### src/rtl/acc_core_if.sv
// Instruction-memory port of acc_core: a req/ack fetch handshake.
//   imem_req   core -> mem  fetch request, held until acknowledged
//   imem_addr  core -> mem  fetch address (the core's pc)
//   imem_ack   mem -> core  imem_data is valid this cycle
//   imem_data  mem -> core  {opcode[7:0], imm[WIDTH-1:0]}
interface acc_core_if #(
    parameter int unsigned WIDTH     = 16,
    parameter int unsigned ADDR_BITS = 16
);
    logic                 imem_req;
    logic [ADDR_BITS-1:0] imem_addr;
    logic                 imem_ack;
    logic [WIDTH+7:0]     imem_data;

    modport master (
        output imem_req,
        output imem_addr,
        input  imem_ack,
        input  imem_data
    );

    modport slave (
        input  imem_req,
        input  imem_addr,
        output imem_ack,
        output imem_data
    );
endinterface

### src/rtl/acc_core.sv
// Multi-cycle accumulator core: FETCH/EXEC/HALT control, WIDTH-bit accumulator,
// REG_NUM-entry register file and Z/C flags.
//   clk_in          clock, rising edge
//   rst_in          asynchronous active-low reset
//   imem            instruction fetch port (acc_core_if master)
//   acc_out         accumulator
//   pc_out          program counter
//   flag_z, flag_c  zero / carry flags
//   halted          core is in HALT
//   illegal         HALT was entered on an undefined opcode
module acc_core #(
    parameter int unsigned WIDTH     = 16,
    parameter int unsigned ADDR_BITS = 16,
    parameter int unsigned REG_NUM   = 16
) (
    input  logic                 clk_in,
    input  logic                 rst_in,
    acc_core_if.master           imem,
    output logic [WIDTH-1:0]     acc_out,
    output logic [ADDR_BITS-1:0] pc_out,
    output logic                 flag_z,
    output logic                 flag_c,
    output logic                 halted,
    output logic                 illegal
);
    localparam int unsigned RA = (REG_NUM > 2) ? $clog2(REG_NUM) : 1;
    localparam int unsigned IW = WIDTH + 8;

    localparam logic [7:0] OP_NOP  = 8'h00;
    localparam logic [7:0] OP_LDI  = 8'h01;
    localparam logic [7:0] OP_LD   = 8'h02;
    localparam logic [7:0] OP_ST   = 8'h03;
    localparam logic [7:0] OP_ADD  = 8'h04;
    localparam logic [7:0] OP_SUB  = 8'h05;
    localparam logic [7:0] OP_AND  = 8'h06;
    localparam logic [7:0] OP_OR   = 8'h07;
    localparam logic [7:0] OP_XOR  = 8'h08;
    localparam logic [7:0] OP_ADDI = 8'h09;
    localparam logic [7:0] OP_JMP  = 8'h10;
    localparam logic [7:0] OP_JZ   = 8'h11;
    localparam logic [7:0] OP_JNZ  = 8'h12;
    localparam logic [7:0] OP_JC   = 8'h13;
    localparam logic [7:0] OP_HLT  = 8'hFF;

    typedef enum logic [1:0] {
        S_FETCH = 2'd0,
        S_EXEC  = 2'd1,
        S_HALT  = 2'd2
    } state_t;

    state_t               r_state;
    state_t               w_state_nxt;
    logic [IW-1:0]        r_ir;
    logic [ADDR_BITS-1:0] r_pc;
    logic [WIDTH-1:0]     r_acc;
    logic                 r_z;
    logic                 r_c;
    logic                 r_halted;
    logic                 r_illegal;
    logic                 r_req;
    logic [WIDTH-1:0]     r_rf [REG_NUM];

    logic [7:0]           w_op;
    logic [WIDTH-1:0]     w_imm;
    logic [RA-1:0]        w_r;
    logic [WIDTH-1:0]     w_rv;
    logic [WIDTH:0]       w_sum;
    logic [WIDTH:0]       w_addi;
    logic [WIDTH:0]       w_diff;
    logic [ADDR_BITS-1:0] w_pc_inc;
    logic [ADDR_BITS-1:0] w_target;
    logic [WIDTH-1:0]     w_acc_nxt;
    logic [ADDR_BITS-1:0] w_pc_nxt;
    logic                 w_z_nxt;
    logic                 w_c_nxt;
    logic                 w_rf_we;
    logic                 w_stop;
    logic                 w_bad;
    logic                 w_fetch_done;

    assign w_op     = r_ir[IW-1:WIDTH];
    assign w_imm    = r_ir[WIDTH-1:0];
    assign w_r      = r_ir[RA-1:0];
    assign w_rv     = r_rf[w_r];
    // One extra bit carries the carry-out; for the subtract it holds the borrow.
    assign w_sum    = {1'b0, r_acc} + {1'b0, w_rv};
    assign w_addi   = {1'b0, r_acc} + {1'b0, w_imm};
    assign w_diff   = {1'b0, r_acc} - {1'b0, w_rv};
    assign w_pc_inc = r_pc + ADDR_BITS'(1);
    assign w_target = ADDR_BITS'(w_imm);
    // r_req is low in the first FETCH cycle after reset, so a stray ack there is ignored.
    assign w_fetch_done = (r_state == S_FETCH) && r_req && imem.imem_ack;

    // State register
    always_ff @(posedge clk_in or negedge rst_in) begin
        if (!rst_in) begin
            r_state <= S_FETCH;
        end else begin
            r_state <= w_state_nxt;
        end
    end

    // Next-state logic
    always_comb begin
        w_state_nxt = r_state;
        case (r_state)
            S_FETCH: if (w_fetch_done) w_state_nxt = S_EXEC;
            S_EXEC:  w_state_nxt = w_stop ? S_HALT : S_FETCH;
            S_HALT:  w_state_nxt = S_HALT;
            default: w_state_nxt = S_FETCH;
        endcase
    end

    // Instruction decode: next datapath values for the EXEC edge
    always_comb begin
        w_acc_nxt = r_acc;
        w_z_nxt   = r_z;
        w_c_nxt   = r_c;
        w_pc_nxt  = w_pc_inc;
        w_rf_we   = 1'b0;
        w_stop    = 1'b0;
        w_bad     = 1'b0;
        case (w_op)
            OP_NOP: begin
            end
            OP_LDI: begin
                w_acc_nxt = w_imm;
                w_z_nxt   = (w_imm == '0);
            end
            OP_LD: begin
                w_acc_nxt = w_rv;
                w_z_nxt   = (w_rv == '0);
            end
            OP_ST: w_rf_we = 1'b1;
            OP_ADD: begin
                w_acc_nxt = w_sum[WIDTH-1:0];
                w_z_nxt   = (w_sum[WIDTH-1:0] == '0);
                w_c_nxt   = w_sum[WIDTH];
            end
            OP_SUB: begin
                w_acc_nxt = w_diff[WIDTH-1:0];
                w_z_nxt   = (w_diff[WIDTH-1:0] == '0);
                w_c_nxt   = w_diff[WIDTH];
            end
            OP_AND: begin
                w_acc_nxt = r_acc & w_rv;
                w_z_nxt   = ((r_acc & w_rv) == '0);
                w_c_nxt   = 1'b0;
            end
            OP_OR: begin
                w_acc_nxt = r_acc | w_rv;
                w_z_nxt   = ((r_acc | w_rv) == '0);
                w_c_nxt   = 1'b0;
            end
            OP_XOR: begin
                w_acc_nxt = r_acc ^ w_rv;
                w_z_nxt   = ((r_acc ^ w_rv) == '0);
                w_c_nxt   = 1'b0;
            end
            OP_ADDI: begin
                w_acc_nxt = w_addi[WIDTH-1:0];
                w_z_nxt   = (w_addi[WIDTH-1:0] == '0);
                w_c_nxt   = w_addi[WIDTH];
            end
            OP_JMP: w_pc_nxt = w_target;
            OP_JZ:  if (r_z)  w_pc_nxt = w_target;
            OP_JNZ: if (!r_z) w_pc_nxt = w_target;
            OP_JC:  if (r_c)  w_pc_nxt = w_target;
            OP_HLT: begin
                w_stop   = 1'b1;
                w_pc_nxt = r_pc;
            end
            default: begin
                w_stop   = 1'b1;
                w_bad    = 1'b1;
                w_pc_nxt = r_pc;
            end
        endcase
    end

    // Datapath, register file and registered handshake outputs
    always_ff @(posedge clk_in or negedge rst_in) begin
        if (!rst_in) begin
            r_ir      <= '0;
            r_pc      <= '0;
            r_acc     <= '0;
            r_z       <= 1'b0;
            r_c       <= 1'b0;
            r_halted  <= 1'b0;
            r_illegal <= 1'b0;
            r_req     <= 1'b0;
            for (int i = 0; i < int'(REG_NUM); i++) begin
                r_rf[i] <= '0;
            end
        end else begin
            r_req <= (w_state_nxt == S_FETCH);
            if (w_fetch_done) begin
                r_ir <= imem.imem_data;
            end
            if (r_state == S_EXEC) begin
                r_acc <= w_acc_nxt;
                r_pc  <= w_pc_nxt;
                r_z   <= w_z_nxt;
                r_c   <= w_c_nxt;
                if (w_stop) r_halted <= 1'b1;
                if (w_bad)  r_illegal <= 1'b1;
                if (w_rf_we) r_rf[w_r] <= r_acc;
            end
        end
    end

    assign imem.imem_req  = r_req;
    assign imem.imem_addr = r_pc;
    assign acc_out        = r_acc;
    assign pc_out         = r_pc;
    assign flag_z         = r_z;
    assign flag_c         = r_c;
    assign halted         = r_halted;
    assign illegal        = r_illegal;
endmodule

### src/flat_wrapper.sv
// flat-port wrapper written by rule: the top's interface ports become plain ports
module acc_core_flat 
#(
    parameter int unsigned WIDTH     = 16,
    parameter int unsigned ADDR_BITS = 16,
    parameter int unsigned REG_NUM   = 16
)
  (clk_in, rst_in, acc_out, pc_out, flag_z, flag_c, halted, illegal, imem_imem_req, imem_imem_addr, imem_imem_ack, imem_imem_data);
  acc_core_if #(.WIDTH(WIDTH), .ADDR_BITS(ADDR_BITS)) imem_i ();
  input  logic clk_in;
  input  logic rst_in;
  output logic [WIDTH-1:0] acc_out;
  output logic [ADDR_BITS-1:0] pc_out;
  output logic flag_z;
  output logic flag_c;
  output logic halted;
  output logic illegal;
  output wire logic [$bits(imem_i.imem_req)-1:0] imem_imem_req;
  output wire logic [$bits(imem_i.imem_addr)-1:0] imem_imem_addr;
  input wire logic [$bits(imem_i.imem_ack)-1:0] imem_imem_ack;
  input wire logic [$bits(imem_i.imem_data)-1:0] imem_imem_data;
  assign imem_imem_req = imem_i.imem_req;
  assign imem_imem_addr = imem_i.imem_addr;
  assign imem_i.imem_ack = imem_imem_ack;
  assign imem_i.imem_data = imem_imem_data;
  acc_core #(.WIDTH(WIDTH), .ADDR_BITS(ADDR_BITS), .REG_NUM(REG_NUM)) u_core (.clk_in(clk_in), .rst_in(rst_in), .imem(imem_i), .acc_out(acc_out), .pc_out(pc_out), .flag_z(flag_z), .flag_c(flag_c), .halted(halted), .illegal(illegal));
endmodule
### config.mk
export PLATFORM = asap7
export DESIGN_NAME = acc_core_flat
export DESIGN_NICKNAME = d
export VERILOG_FILES = /design/src/rtl/acc_core_if.sv /design/src/rtl/acc_core.sv /design/src/flat_wrapper.sv
export SDC_FILE = /design/constraint.sdc
export NUM_CORES = 1
export LEC_CHECK = 0
export ABC_CLOCK_PERIOD_IN_PS = 2700
export BUFFER_PORTS_ARGS = -buffer_cell BUFx4_ASAP7_75t_R
export CAP_MARGIN = 20
export CORE_ASPECT_RATIO = 2
export CORE_MARGIN = 0.75
export CORE_UTILIZATION = 49
export CORNER = WC
export CTS_BUF_LIST = BUFx4_ASAP7_75t_R
export DETAILED_ROUTE_END_ITERATION = 10
export GPL_ROUTABILITY_DRIVEN = 0
export PLACE_DENSITY = 0.68
export SYNTH_ARGS = -nofsm -noshare
export SYNTH_HDL_FRONTEND = slang
export SYNTH_SLANG_ARGS = --single-unit
### constraint.sdc
# times in ps, capacitances in fF
create_clock -name clk_in -period 2700 [get_ports clk_in]
set_input_delay 135 -clock clk_in [delete_from_list [all_inputs] [get_ports clk_in]]
set_output_delay 135 -clock clk_in [all_outputs]
set_load 1 [all_outputs]
Word-level counts from Yosys, hierarchy flattened. Cells that the tools add are included.

Output and inout bits: 53. Input bits: 27. Register bits: 319. Logic and storage cells: 97.

Add/sub/neg operators: 4. Equal/unequal tests: 16. Mux-type cells: 17. Bitwise operators: 6. $lt $le $gt $ge: 2. Reduce and logical (&&, ||, !) cells: 27.

Operators by type and width (number): $bwmux 256 (1); $logic_not 16->1 (8); $pmux 16 s8 (1); $mux 16 (6); $pmux 16 s5 (1); $bmux 16 s4 (1); $demux 16 s4 (1); $add 16x16->17 (2); $eq 8x3->1 const B (4); $eq 8x5->1 const B (4); $sub 16x16->17 (1); $add 16x1->16 const B (1); $and 16x16->16 (1); $eq 8x2->1 const B (2); $eq 8x4->1 const B (2); $or 16x16->16 (1); $xor 16x16->16 (1); $reduce_or 15->1 (1); $reduce_or 14->1 (1); $reduce_and 2->1 (6); $reduce_or 10->1 (1); $eq 8x1->1 const B (1); $eq 8x8->1 const B (1); $logic_not 8->1 (1); other kinds (17) (22).

Depth between registers and ports, before layout. Gate-level depths: netlist of run 1.

Word-level depth: 7. Depth in mapped cells: 20. Mapped depth without buffers: 18.

Least setup slack after synthesis of run 1. Ideal clock, no wire load.

Path type: register to register. Start point: reg u_core.r_ir[0]. End point: reg u_core.r_z (netlist: u_core.flag_z). Slack: 1684.3 ps. Clock period less this slack: 1015.7 ps. Library setup time: 34.5 ps. Buffers on the path: 3. Stages on the path, launching flop included: 21. Data required time: 2665.5 ps. Arrival time: 981.1 ps. Path through: DFFASRHQNx1 > BUFx2 > BUFx2 > BUFx2 > NOR2x1 > FAx1 > INVx1 > FAx1 > OAI22x1 > OA211x2 > AO21x1 > AO222x2 > OA21x2 > MAJx2 > OA211x2 > OA22x2 > OA21x2 > AO21x1 > OR5x1 > AOI22x1 > AO21x1.

Word-level cells in the longest chain between the ends: 7. Elaborated cells on any way between the ends: 19. Those cells by class: add/sub: 3; mux: 4; bitwise: 4; reduce/logical: 8.

RTL lines: start, declared (RTL line acc_core.sv:53) `logic [IW-1:0] r_ir;`; start signal, assigned (RTL line acc_core.sv:198) `r_ir <= imem.imem_data;`; $not 4->5 (not written as such) (RTL line acc_core.sv:84) `assign w_rv = r_rf[w_r];`; $bmux 16 s4 (RTL line acc_core.sv:84); $mux 16 (not written as such) (2 in a row) (RTL line acc_core.sv:84); $sub 16x16->17, or another cell as far along (RTL line acc_core.sv:88) `assign w_diff = {1'b0, r_acc} - {1'b0, w_rv};`; $logic_not 16->1, on equally long branches; $pmux 1 s8 * (RTL line acc_core.sv:123) `case (w_op)`; end signal, assigned (RTL line acc_core.sv:203) `r_z <= w_z_nxt;`; end, declared (RTL line acc_core.sv:56) `logic r_z;`.

Every way passes the cells marked *; elsewhere a longest branch is shown, timed or not. The select of a mux whose other input is x is not followed. A chain may end at the register's enable or synchronous reset.

Worst setup path after layout of run 1.
Start point: reg u_core.r_ir[1]. End point: reg u_core.r_z (netlist: u_core.flag_z).

Same word-level chain as after synthesis.

==> results of run 1 <==
[timing repair]
action | 4_1_cts | 5_1_grt
setup endpoints to repair | 0 | 0
hold endpoints to repair | 65 | 0
hold buffers | 1 | 0
[power by group through the flow]
stage	Sequential (mW)	Clock [mW]	Combinational, mW
3_3_place_gp	0.105	0	0.392
5_1_grt	0.105	0.0852	0.411
2_1_floorplan	0.0939	0	0.344
6_report	0.104	0.0806	0.402
4_1_cts	0.104	0.0811	0.395
3_5_place_dp	0.105	0	0.393
[routing by layer]
layer	GRT usage	share of wire
M2	0.276	0.28
M3	0.338	0.56
M4	0.0231	0.099
M5	0.0550	0.058
M6	0	0.00012
M7	0.00363	0.0025
[final cells by class]
class	count	area, µm²
clock buffers	77	7.86
clock inverters	10	0.583
fillers	3315	282
inverters	178	7.84
multi-input cells	1516	157
flip-flops and latches	319	121
well taps	258	7.52
tie cells	319	14.0
repair buffers	144	13.4
[registers in the layout (all words and copies together) (netlist names)]
name,flops
u_core.acc_out,16
u_core.flag_c,1
u_core.flag_z,1
u_core.halted,1
u_core.illegal,1
u_core.imem.imem_addr,16
u_core.imem.imem_req,1
u_core.r_ir,24
u_core.r_rf,256
u_core.r_state,2
[logic make-up (layout without fill, tap and decap cells)]
kind of cell,Yosys count,in the layout,share of synthesized area
adders and majority gates,34,34,0.0157
AOI/OAI and AO/OA,710,710,0.258
xor gates and xnor gates,66,66,0.0352
and+or+nand+nor,706,706,0.210
buffers and inverters,388,409,0.0807
DFF,319,319,0.400
other,1,319,0.000145
[worst max path at each step]
| stage | to | startpoint | cells past startpoint |
|---|---|---|---|
| 2_1_floorplan | u_core.flag_z | u_core.r_ir[0] | 20 |
| 3_3_place_gp | u_core.flag_z | u_core.r_ir[1] | 19 |
| 3_5_place_dp | u_core.flag_z | u_core.r_ir[1] | 19 |
| 4_1_cts | u_core.flag_z | u_core.r_ir[1] | 19 |
| 5_1_grt | u_core.flag_z | u_core.r_ir[1] | 19 |
| 6_report | u_core.flag_z | u_core.r_ir[1] | 19 |
[layout by cell type, fill, tap and decap left out, types with 30 or more instances in the layout]
| master | n |
|---|---|
| AND2x2 | 50 |
| INVx1 | 175 |
| BUFx4 | 155 |
| MAJx2 | 30 |
| NAND2x1 | 407 |
| DFFASRHQNx1 | 319 |
| AND3x1 | 51 |
| NOR2x1 | 51 |
| AO221x1 | 42 |
| OA211x2 | 95 |
| OR3x1 | 63 |
| TIEHIx1 | 319 |
| XNOR2x2 | 43 |
| BUFx2 | 55 |
| OA21x2 | 308 |
| AO21x1 | 128 |
[per-stage QoR]
stage	hold WS, ps	cells	total power, mW	utilization	worst slack, ps
CTS	8.31	2821	0.579	0.538	1604
finish	12.0	2821	0.586	0.538	1590
detailed placement	81.4	2733	0.499	0.524	1611
floorplan	78.1	2542	0.438	-	1684
global placement	81.6	2733	0.497	0.524	1610
global route	1.89	2821	0.601	0.538	1571
==> reports/qor.yml, run 1 <==
setup_path:
  r2r-end: "u_core.flag_z"
  cp-end-kind: "register"
  worst-path-max-fanout: 21
  crit_type: "reg -> reg"
  critPathSlowestCell: "BUFx2"
  reg2reg_depth: 19
  required_ps: 2828
  path_cells: "INVx3, BUFx2, NAND2x1, AO33x2, OR3x1, AND3x1, INVx1, FAx1, INVx1, AO221x1, NAND3x1, MAJx2, MAJx2, OA21x2, OR3x1, AO32x1, XNOR2x2, AND5x1, AO21x1"
  critPathArrivalTime_ps: 1238
  slowest_delay_ps: 118
  r2r_setup_slack_ps: 1590
  startpoint_type: "register"
  cp_top_family: "simple AND/OR/NAND/NOR gates"
  r2r_start: "u_core.r_ir[1]"
  critPathBufInv: 4
pwr:
  leakage_nw: 3570
  pwr-share-seq: 0.177
  swShare: 0.479
  p_switching_uw: 281
  power_frac_clock: 0.138
  peakVddDrop_mv: 0.704
  cellPowerDensity_nw_per_um2: 1780
  p_comb_frac: 0.685
  p_int_uw: 302
yosys:
  synth_cell_type_count: 47
  syn-cell-area_um2: 302
  netlist.area_leader.share: 0.400
  synthTopCellsByArea: "DFFASRHQNx1 (40%), NAND2x1 (12%), OA21x2 (10%)"
  yosys_warnings: 1
  synth_commonest_cells: "NAND2x1 (407), DFFASRHQNx1 (319), OA21x2 (308)"
  async_flop_share: 1.00
  synth-seq-area-share: 0.400
  synthFlopType: "DFFASRHQNx1"
  synth_most_common_cell: "NAND2x1"
  avgSynthCellArea_um2: 0.136
  syn_inst: 2224
  synth_largest_area_cell: "DFFASRHQNx1"
  ys_seq_elements: 319
clock_tree:
  cts_tree: "done"
  root_buffer: "BUFx4"
  cts_resized: 0
  path_clk_slew_ps: 30
  cts_buffers: 52
  post-cts-setup-buffers: 0
  insertion_delay_ps: 155
  cts_htree_levels: 2
  clock_path_buffers: 3
  cts_num_sinks: 319
job:
  drv_cap: 0
timing:
  tns_ps: 0
  slew_headroom: 0.165
  slew_violations: 0
  period_needed_ps: 1110
  max_slew.worst_pin.slew_ps: 267
  period_share: 0.411
  hold_viol: 0
  max_freq_mhz: 901
  finalSetupViolations: 0
  finalClockSkew_ps: 16.7
  rsz0062_at_grt: "false"
die:
  initial_utilization: 0.495
  die_y_um: 36.6
  std_cell_rows: 129
  die-width_um: 19.1
  core_um2: 611
  die-area_um2: 698
  ios: 80
route:
  dr_wl_m4_um: 842
  vias_per_cell: 8.22
  wl_mm: 8.47
  drtPass1Iterations: 5
  avgRoutedWirePerCell_um: 3.00
  first_iter_violations: 649
  vias: 23200
  wl_m3_mm: 4.72
  m2_length_mm: 2.39
  drc: 0
  antenna_left: 0
finish:
  design_area_um2: 329
  nets: 2561
  area_delta_synth_final_pct: 8.83
  n_antenna_cell: 0
  layout-drive-gt1-share: 0.332
place:
  port_buffers: 79
  post_dp_cell_area_um2: 320
  dp_hpwl_mm: 6.03
min_path:
  min_path_type: "in -> async"
global_routing:
  grt_first_pass_wirelength_mm: 12.4
  grt.total_usage: 0.144
  grt_pass1_vias: 20895
  grt_max_degree: 100
  grt_overflow: 0
outcome:
  status: "finished clean"
Power figures use the tool's default switching activity.
==> inputs of run 2 (changes only) <==
--- a/config.mk
+++ b/config.mk
@@ -5,7 +5,8 @@
 export SDC_FILE = /design/constraint.sdc
 export NUM_CORES = 1
 export LEC_CHECK = 0
-export ABC_CLOCK_PERIOD_IN_PS = 2700
+export ABC_AREA = 1
+export ABC_CLOCK_PERIOD_IN_PS = 1140
 export BUFFER_PORTS_ARGS = -buffer_cell BUFx4_ASAP7_75t_R
 export CAP_MARGIN = 20
 export CORE_ASPECT_RATIO = 2
==> constraint.sdc (replaced) <==
# times in ps, capacitances in fF
create_clock -name clk_in -period 1140 [get_ports clk_in]
set_input_delay 57 -clock clk_in [delete_from_list [all_inputs] [get_ports clk_in]]
set_output_delay 57 -clock clk_in [all_outputs]
set_load 1 [all_outputs]
==> run 2 against run 1 <==
  * Core utilization rose by 0.23 points
  * Total power rose by 86%
  * Final cell count is 17% higher
  * Clock-buffer cell count unchanged
  * Routed wire length down 0.54%
  * Synthesized cell count increased by 16%
  * Clock skew up 0.17 ps
  * Sequential share of layout area decreased by 3.6 points
  * Critical endpoint is now u_core.acc_out[14]
  * Largest power group unchanged
==> reports/qor.yml, run 2 <==
setup_path:
  crit_type: "reg -> reg"
  worst-path-max-fanout: 45  # +110%
  critPathSlowestCell: "DFFASRHQNx1"
  slowest_delay_ps: 190  # +72 ps
  r2r_setup_slack_ps: 129  # -1461 ps
  required_ps: 1262  # -1566 ps
  reg2reg_depth: 17  # -2
  r2r_start: "u_core.r_ir[0]"
  cp-end-kind: "register"
  setup.worst_path.start: "u_core.r_ir[0]"
  critPathArrivalTime_ps: 1133  # -105 ps
  path_cells: "BUFx5, NOR2x1, OAI21x1, AOI21x1, NOR2x1, NAND2x1, INVx1, FAx1, NAND3x1, AOI21x1, AOI21x1, NOR2x1, OAI21x1, NAND2x1, OAI21x1, NOR2x1, AOI21x1"
  critPathCapture: "u_core.acc_out[14]"
  r2r-end: "u_core.acc_out[14]"
  startpoint_type: "register"
pwr:
  p_int_uw: 527  # +75%
  leakage_nw: 3860  # +8.2%
  cellPowerDensity_nw_per_um2: 2990  # +68%
  pwr-share-seq: 0.221  # +0.044
  power_frac_clock: 0.178  # +0.040
  p_comb_frac: 0.600  # -0.085
  p_switching_uw: 558  # +99%
  swShare: 0.513  # +0.0334
  peakVddDrop_mv: 1.76  # +150%
yosys:
  synth_commonest_cells: "NOR2x1 (573), AO21x1 (343), DFFASRHQNx1 (319)"
  synth_comb_area_leader: "simple AND/OR/NAND/NOR gates"
  synth_most_common_cell: "NOR2x1"
  synthFlopType: "DFFASRHQNx1"
  async_flop_share: 1.00  # unchanged
  synth_compound_area_frac: 0.243  # -0.0150
  synth_largest_area_cell: "DFFASRHQNx1"
  synthSimpleGateAreaFrac: 0.277  # +0.0673
  syn_inst: 2571  # +16%
  synth_cell_type_count: 47  # unchanged
  yosys_warnings: 1  # unchanged
  synth-seq-area-share: 0.364  # -0.0363
  avgSynthCellArea_um2: 0.129  # -4.9%
  synth_xor_area_frac: 0.0241  # -0.0110
  ys_seq_elements: 319  # unchanged
  synth_adder_area_share: 0.00404  # -0.0117
  netlist.area_leader.share: 0.364  # -0.0363
  synthTopCellsByArea: "DFFASRHQNx1 (36%), NOR2x1 (15%), AO21x1 (9.0%)"
  syn-cell-area_um2: 332  # +10%
timing:
  fin_ws_ps: 129  # -1461 ps
  max_freq_mhz: 990  # +9.8%
  hold_viol: 0  # unchanged
  slew_headroom: 0.0664  # -0.0987
  max_slew.worst_pin.slew_ps: 299  # +31.6 ps
  rsz0062_at_grt: "false"
  slew_violations: 0  # unchanged
  tns_ps: 0  # unchanged
  period_needed_ps: 1011  # -99.3 ps
  finalClockSkew_ps: 16.9  # +0.174 ps
  finalSetupViolations: 0  # unchanged
  period_share: 0.886  # +0.475
job:
  drv_cap: 0  # unchanged
finish:
  multi_input_area_um2: 182  # +16%
  reg_top3: "u_core.r_rf x256, u_core.r_ir x24"
  layout-drive-gt1-share: 0.177  # -0.155
  n_antenna_cell: 0  # unchanged
  largest_register: "u_core.r_rf"
  final_common_cell: "NOR2x1"
  fillCellCount: 3656  # +10%
  fin_util: 0.540  # +0.00226
  nets: 3011  # +18%
  final_cell_mix: "NOR2x1 (573), AO21x1 (343), DFFASRHQNx1 (319), TIEHIx1 (319), INVx1 (251)"
  design_area_um2: 364  # +11%
  layout.area.seq_um2: 121  # unchanged
  largest_reg_flops: 256  # unchanged
  area_delta_synth_final_pct: 9.61
global_routing:
  grt_max_degree: 69  # -31%
  use_m3: 0.291  # -0.0469
  grt_pass1_vias: 21688  # +3.8%
  grt.busiest_layer: "M2"
  m4_usage: 0.0221  # -0.00105
  grt_first_pass_wirelength_mm: 12.5  # +1.4%
  gr-usage-m2: 0.304  # +0.0284
  grt_overflow: 0  # unchanged
  grt.total_usage: 0.133  # -0.0112
die:
  ios: 80  # unchanged
  die-width_um: 19.9  # +4.5%
  core_um2: 674  # +10%
  die_y_um: 38.3  # +4.7%
  std_cell_rows: 136  # +5.4%
  die-area_um2: 763  # +9.4%
  initial_utilization: 0.493  # -0.00145
place:
  post_dp_cell_area_um2: 350  # +9.2%
  port_buffers: 79  # unchanged
  dp_hpwl_mm: 5.88  # -2.5%
  dp_slack_ps: 163  # -1447 ps
route:
  vias_per_cell: 7.47  # -9.2%
  vias: 24540  # +5.8%
  antenna_left: 0  # unchanged
  first_iter_violations: 534  # -18%
  wl_mm: 8.42  # -0.54%
  drtPass1Iterations: 5  # unchanged
  avgRoutedWirePerCell_um: 2.56  # -15%
  drc: 0  # unchanged
min_path:
  min_path_type: "in -> async"
clock_tree:
  root_buffer: "BUFx4"
  cts_num_sinks: 319  # unchanged
  clock_path_buffers: 3  # unchanged
  post-cts-setup-buffers: 0  # unchanged
  ctsHoldBuffers: 76  # +75
  cts_tree: "done"
  cts_htree_levels: 2  # unchanged
  path_clk_slew_ps: 30  # about the same
  insertion_delay_ps: 161  # +6 ps
  cts_buffers: 54  # +3.8%
outcome:
  status: "finished clean"
## run 2: cell types whose count changed after synthesis, sizes merged, moves of 84 or more
cell,change
NOR2,+532
AOI21,+113
OAI21,+120
OA21,-269
AO21,+214
INV,+84
OA211,-85
NAND2,-224
## run 2: final cells by class
type | count | share of cell area
Multi-Input combinational cell | 1812 | 0.501
Sequential cell | 319 | 0.332
Timing Repair Buffer | 212 | 0.0506
Tie cell | 319 | 0.0383
Inverter | 262 | 0.0328
Tap cell | 272 | 0.0218
Clock buffer | 77 | 0.0216
Clock inverter | 14 | 0.00252
## run 2: worst min path at each step
stage / from / end / slack (ps) / depth (start not counted)
floorplan: rst_in / u_core.acc_out[0] / 29 / 0
global placement: rst_in / u_core.imem.imem_addr[3] / 69 / 1
detailed placement: rst_in / u_core.imem.imem_addr[3] / 68 / 1
CTS: imem_imem_data[15] / u_core.r_ir[15] / 4 / 5
global route: imem_imem_data[10] / u_core.r_ir[10] / -0.008 / 5
finish: rst_in / u_core.acc_out[5] / 11 / 5
## run 2: cell families (layout without fill, tap and decap cells)
kind of cell / Yosys count / after routing
AND/OR/NAND/NOR: 992 / 992
AO/OA/AOI/OAI: 762 / 762
buffers and inverters: 439 / 565
flip-flops: 319 / 319
XOR/XNOR: 50 / 50
adder cells (fa/ha/maj): 8 / 8
other: 1 / 319
## run 2: metal layers
metal,vias up,wire (µm)
M2,13913,2890
M6,0,1
M3,1593,4480
M1,8854,-
M5,2,224
M7,-,0
M4,178,828
## run 2: critical path, delay by kind of cell (launching register included)
kind	cells	cell delay [ps]
compound gates	7	211
fa+ha+maj	1	60
buf+inv	2	162
flops	1	190
simple gates	7	307
## run 2: power groups by stage
stage	Clock [mW]	Combinational [mW]	Sequential [mW]
final	0.194	0.654	0.241
after global routing	0.207	0.678	0.243
after CTS	0.196	0.649	0.241
after detailed placement	0	0.633	0.245
after global placement	0	0.631	0.244
after floorplan	0	0.584	0.219
## run 2: per-stage QoR
stage / power, mW / hold WS (ps) / std cells
final: 1.09 / 11.4 / 3287
after global routing: 1.13 / -0.00801 / 3287
after CTS: 1.09 / 3.88 / 3285
after detailed placement: 0.878 / 68.1 / 3118
after global placement: 0.875 / 68.5 / 3118
after floorplan: 0.803 / 28.8 / 2889
==> inputs of run 3 (changes only) <==
--- a/config.mk
+++ b/config.mk
@@ -13,7 +13,7 @@
 export CORE_MARGIN = 0.75
 export CORE_UTILIZATION = 49
 export CORNER = WC
-export CTS_BUF_LIST = BUFx4_ASAP7_75t_R
+export CTS_BUF_LIST = BUFx2_ASAP7_75t_R BUFx4_ASAP7_75t_R BUFx8_ASAP7_75t_R
 export DETAILED_ROUTE_END_ITERATION = 10
 export GPL_ROUTABILITY_DRIVEN = 0
 export PLACE_DENSITY = 0.68
==> run 3 against run 2 <==
  * Setup slack better by 8.9 ps
  * Core utilization fell by 0.087 points
  * Sequential share of layout area is 0.053 points higher
  * Critical endpoint unchanged
  * Largest cell class unchanged
  * Largest power group unchanged
==> reports/qor.yml, run 3 (same netlist as run 2, synthesis figures left out) <==
clock_tree:
  insertion_delay_ps: 128  # -33 ps
  cts_num_sinks: 319  # unchanged
  clock_path_buffers: 3  # unchanged
  root_buffer: "BUFx8"
  cts_htree_levels: 2  # unchanged
  cts_tree: "done"
  path_clk_slew_ps: 24  # -7 ps
  cts_buffers: 39  # -28%
  post-cts-setup-buffers: 0  # unchanged
  ctsHoldBuffers: 48  # -37%
timing:
  period_share: 0.879  # -0.00784
  max_slew.worst_pin.slew_ps: 304  # +5.45 ps
  slew_violations: 0  # unchanged
  max_freq_mhz: 998  # +0.89%
  finalSetupViolations: 0  # unchanged
  rsz0062_at_grt: "false"
  fin_ws_ps: 138  # +8.93 ps
  tns_ps: 0  # unchanged
  hold_viol: 0  # unchanged
  finalClockSkew_ps: 13.6  # -3.28 ps
  period_needed_ps: 1002  # -8.93 ps
  slew_headroom: 0.0494  # -0.0170
finish:
  area_delta_synth_final_pct: 9.43
  multi_input_area_um2: 182  # unchanged
  largest_reg_flops: 256  # unchanged
  n_antenna_cell: 0  # unchanged
  layout.area.seq_um2: 121  # unchanged
  final_common_cell: "NOR2x1"
  layout-drive-gt1-share: 0.163  # -0.0142
  largest_register: "u_core.r_rf"
  reg_top3: "u_core.r_rf x256, u_core.r_ir x24"
  final_cell_mix: "NOR2x1 (573), AO21x1 (343), DFFASRHQNx1 (319), TIEHIx1 (319), INVx1 (251)"
  layout.cells.non_filler: 3236  # -1.6%
  fillCellCount: 3590  # -1.8%
  fin_util: 0.540  # -0.000865
  nets: 2967  # -1.5%
route:
  vias_per_cell: 7.52  # +0.78%
  antenna_left: 0  # unchanged
  drc: 0  # unchanged
  wl_mm: 8.35  # -0.83%
  avgRoutedWirePerCell_um: 2.58  # +0.73%
  vias: 24347  # -0.79%
  first_iter_violations: 572  # +7.1%
  drtPass1Iterations: 4  # -1
place:
  dp_slack_ps: 163  # unchanged
  placed_cells: 3118  # unchanged
  port_buffers: 79  # unchanged
  dp_hpwl_mm: 5.88  # unchanged
die:
  die_y_um: 38.3  # unchanged
  die-width_um: 19.9  # unchanged
  die-area_um2: 763  # unchanged
  ios: 80  # unchanged
  std_cell_rows: 136  # unchanged
  initial_utilization: 0.493  # unchanged
  core_um2: 674  # unchanged
setup_path:
  setup.worst_path.start: "u_core.r_ir[0]"
  r2r_setup_slack_ps: 138  # +9 ps
  crit_type: "reg -> reg"
  r2r-end: "u_core.acc_out[14]"
  startpoint_type: "register"
  worst-path-max-fanout: 45  # unchanged
  critPathCapture: "u_core.acc_out[14]"
  reg2reg_depth: 17  # unchanged
  critPathArrivalTime_ps: 1095  # -38 ps
  required_ps: 1233  # -29 ps
  r2r_start: "u_core.r_ir[0]"
  cp-end-kind: "register"
pwr:
  total_power_mw: 1.11  # +1.7%
  peakVddDrop_mv: 1.82  # +3.4%
  leakage_nw: 3880  # +0.46%
  cellPowerDensity_nw_per_um2: 3040  # +1.8%
outcome:
  status: "finished clean"
global_routing:
  grt_overflow: 0  # unchanged
  grt_first_pass_wirelength_mm: 12.5  # -0.62%
  grt_max_degree: 69  # unchanged
  grt_pass1_vias: 21424  # -1.2%
  grt.total_usage: 0.132  # -0.000877
min_path:
  min_path_type: "in -> async"
job:
  drv_cap: 0  # unchanged
run 3: cell count changes in the layout (fill, tap and decap cells not counted):
cell,before,now
BUFx2,120,99
BUFx4,155,78
BUFx8,1,53
INVx2,17,11
INVx3,1,3
INVx4,3,2
run 3: worst min path at each step:
stage	cells past startpoint	start	end	slack, ps
after floorplan	0	rst_in	u_core.acc_out[0]	29
after detailed placement	1	rst_in	u_core.imem.imem_addr[3]	68
after global placement	1	rst_in	u_core.imem.imem_addr[3]	69
after CTS	3	imem_imem_data[1]	u_core.r_ir[1]	0.9
final	3	rst_in	u_core.imem.imem_addr[3]	5
after global routing	3	rst_in	u_core.imem.imem_addr[3]	0.3
run 3: layer usage:
metal  part of all wire  wire length [µm]  GRT usage
M2                 0.34              2860      0.306
M3                 0.53              4450      0.289
M4                 0.10               852     0.0211
M5                0.023               193     0.0244
M6                    0                 0          0
M7                    0                 0          0
run 3: power by group:
part / internal (mW) / total [mW] / leakage, nW / switching (mW)
Combinational: 0.227 / 0.641 / 3090 / 0.410
Clock: 0.128 / 0.226 / 188 / 0.0977
Sequential: 0.194 / 0.241 / 598 / 0.0469
Total: 0.549 / 1.11 / 3880 / 0.555
run 3: cell type report:
type | count | share of cell area
multi-input cells | 1812 | 0.501
flip-flops and latches | 319 | 0.332
repair buffers | 183 | 0.0448
tie cells | 319 | 0.0384
inverters | 262 | 0.0328
clock buffers | 60 | 0.0266
well taps | 272 | 0.0218
clock inverters | 9 | 0.00172
run 3: through the flow:
stage / hold WS, ps / area (µm²)
global placement: 68.5 / 350
floorplan: 28.8 / 346
detailed placement: 68.1 / 350
CTS: 0.858 / 364
global route: 0.260 / 364
finish: 4.59 / 364
run 3: critical path, cell delays in order (launching register included):
cell         delay, ps
DFFASRHQNx1        188
BUFx5              126
NOR2x1              56
OAI21x1             32
AOI21x1             23
NOR2x1              57
NAND2x1             47
INVx1               35
FAx1                60
NAND3x1             68
AOI21x1             45
AOI21x1             35
NOR2x1              28
OAI21x1             28
NAND2x1             26
OAI21x1             24
NOR2x1              25
AOI21x1             23
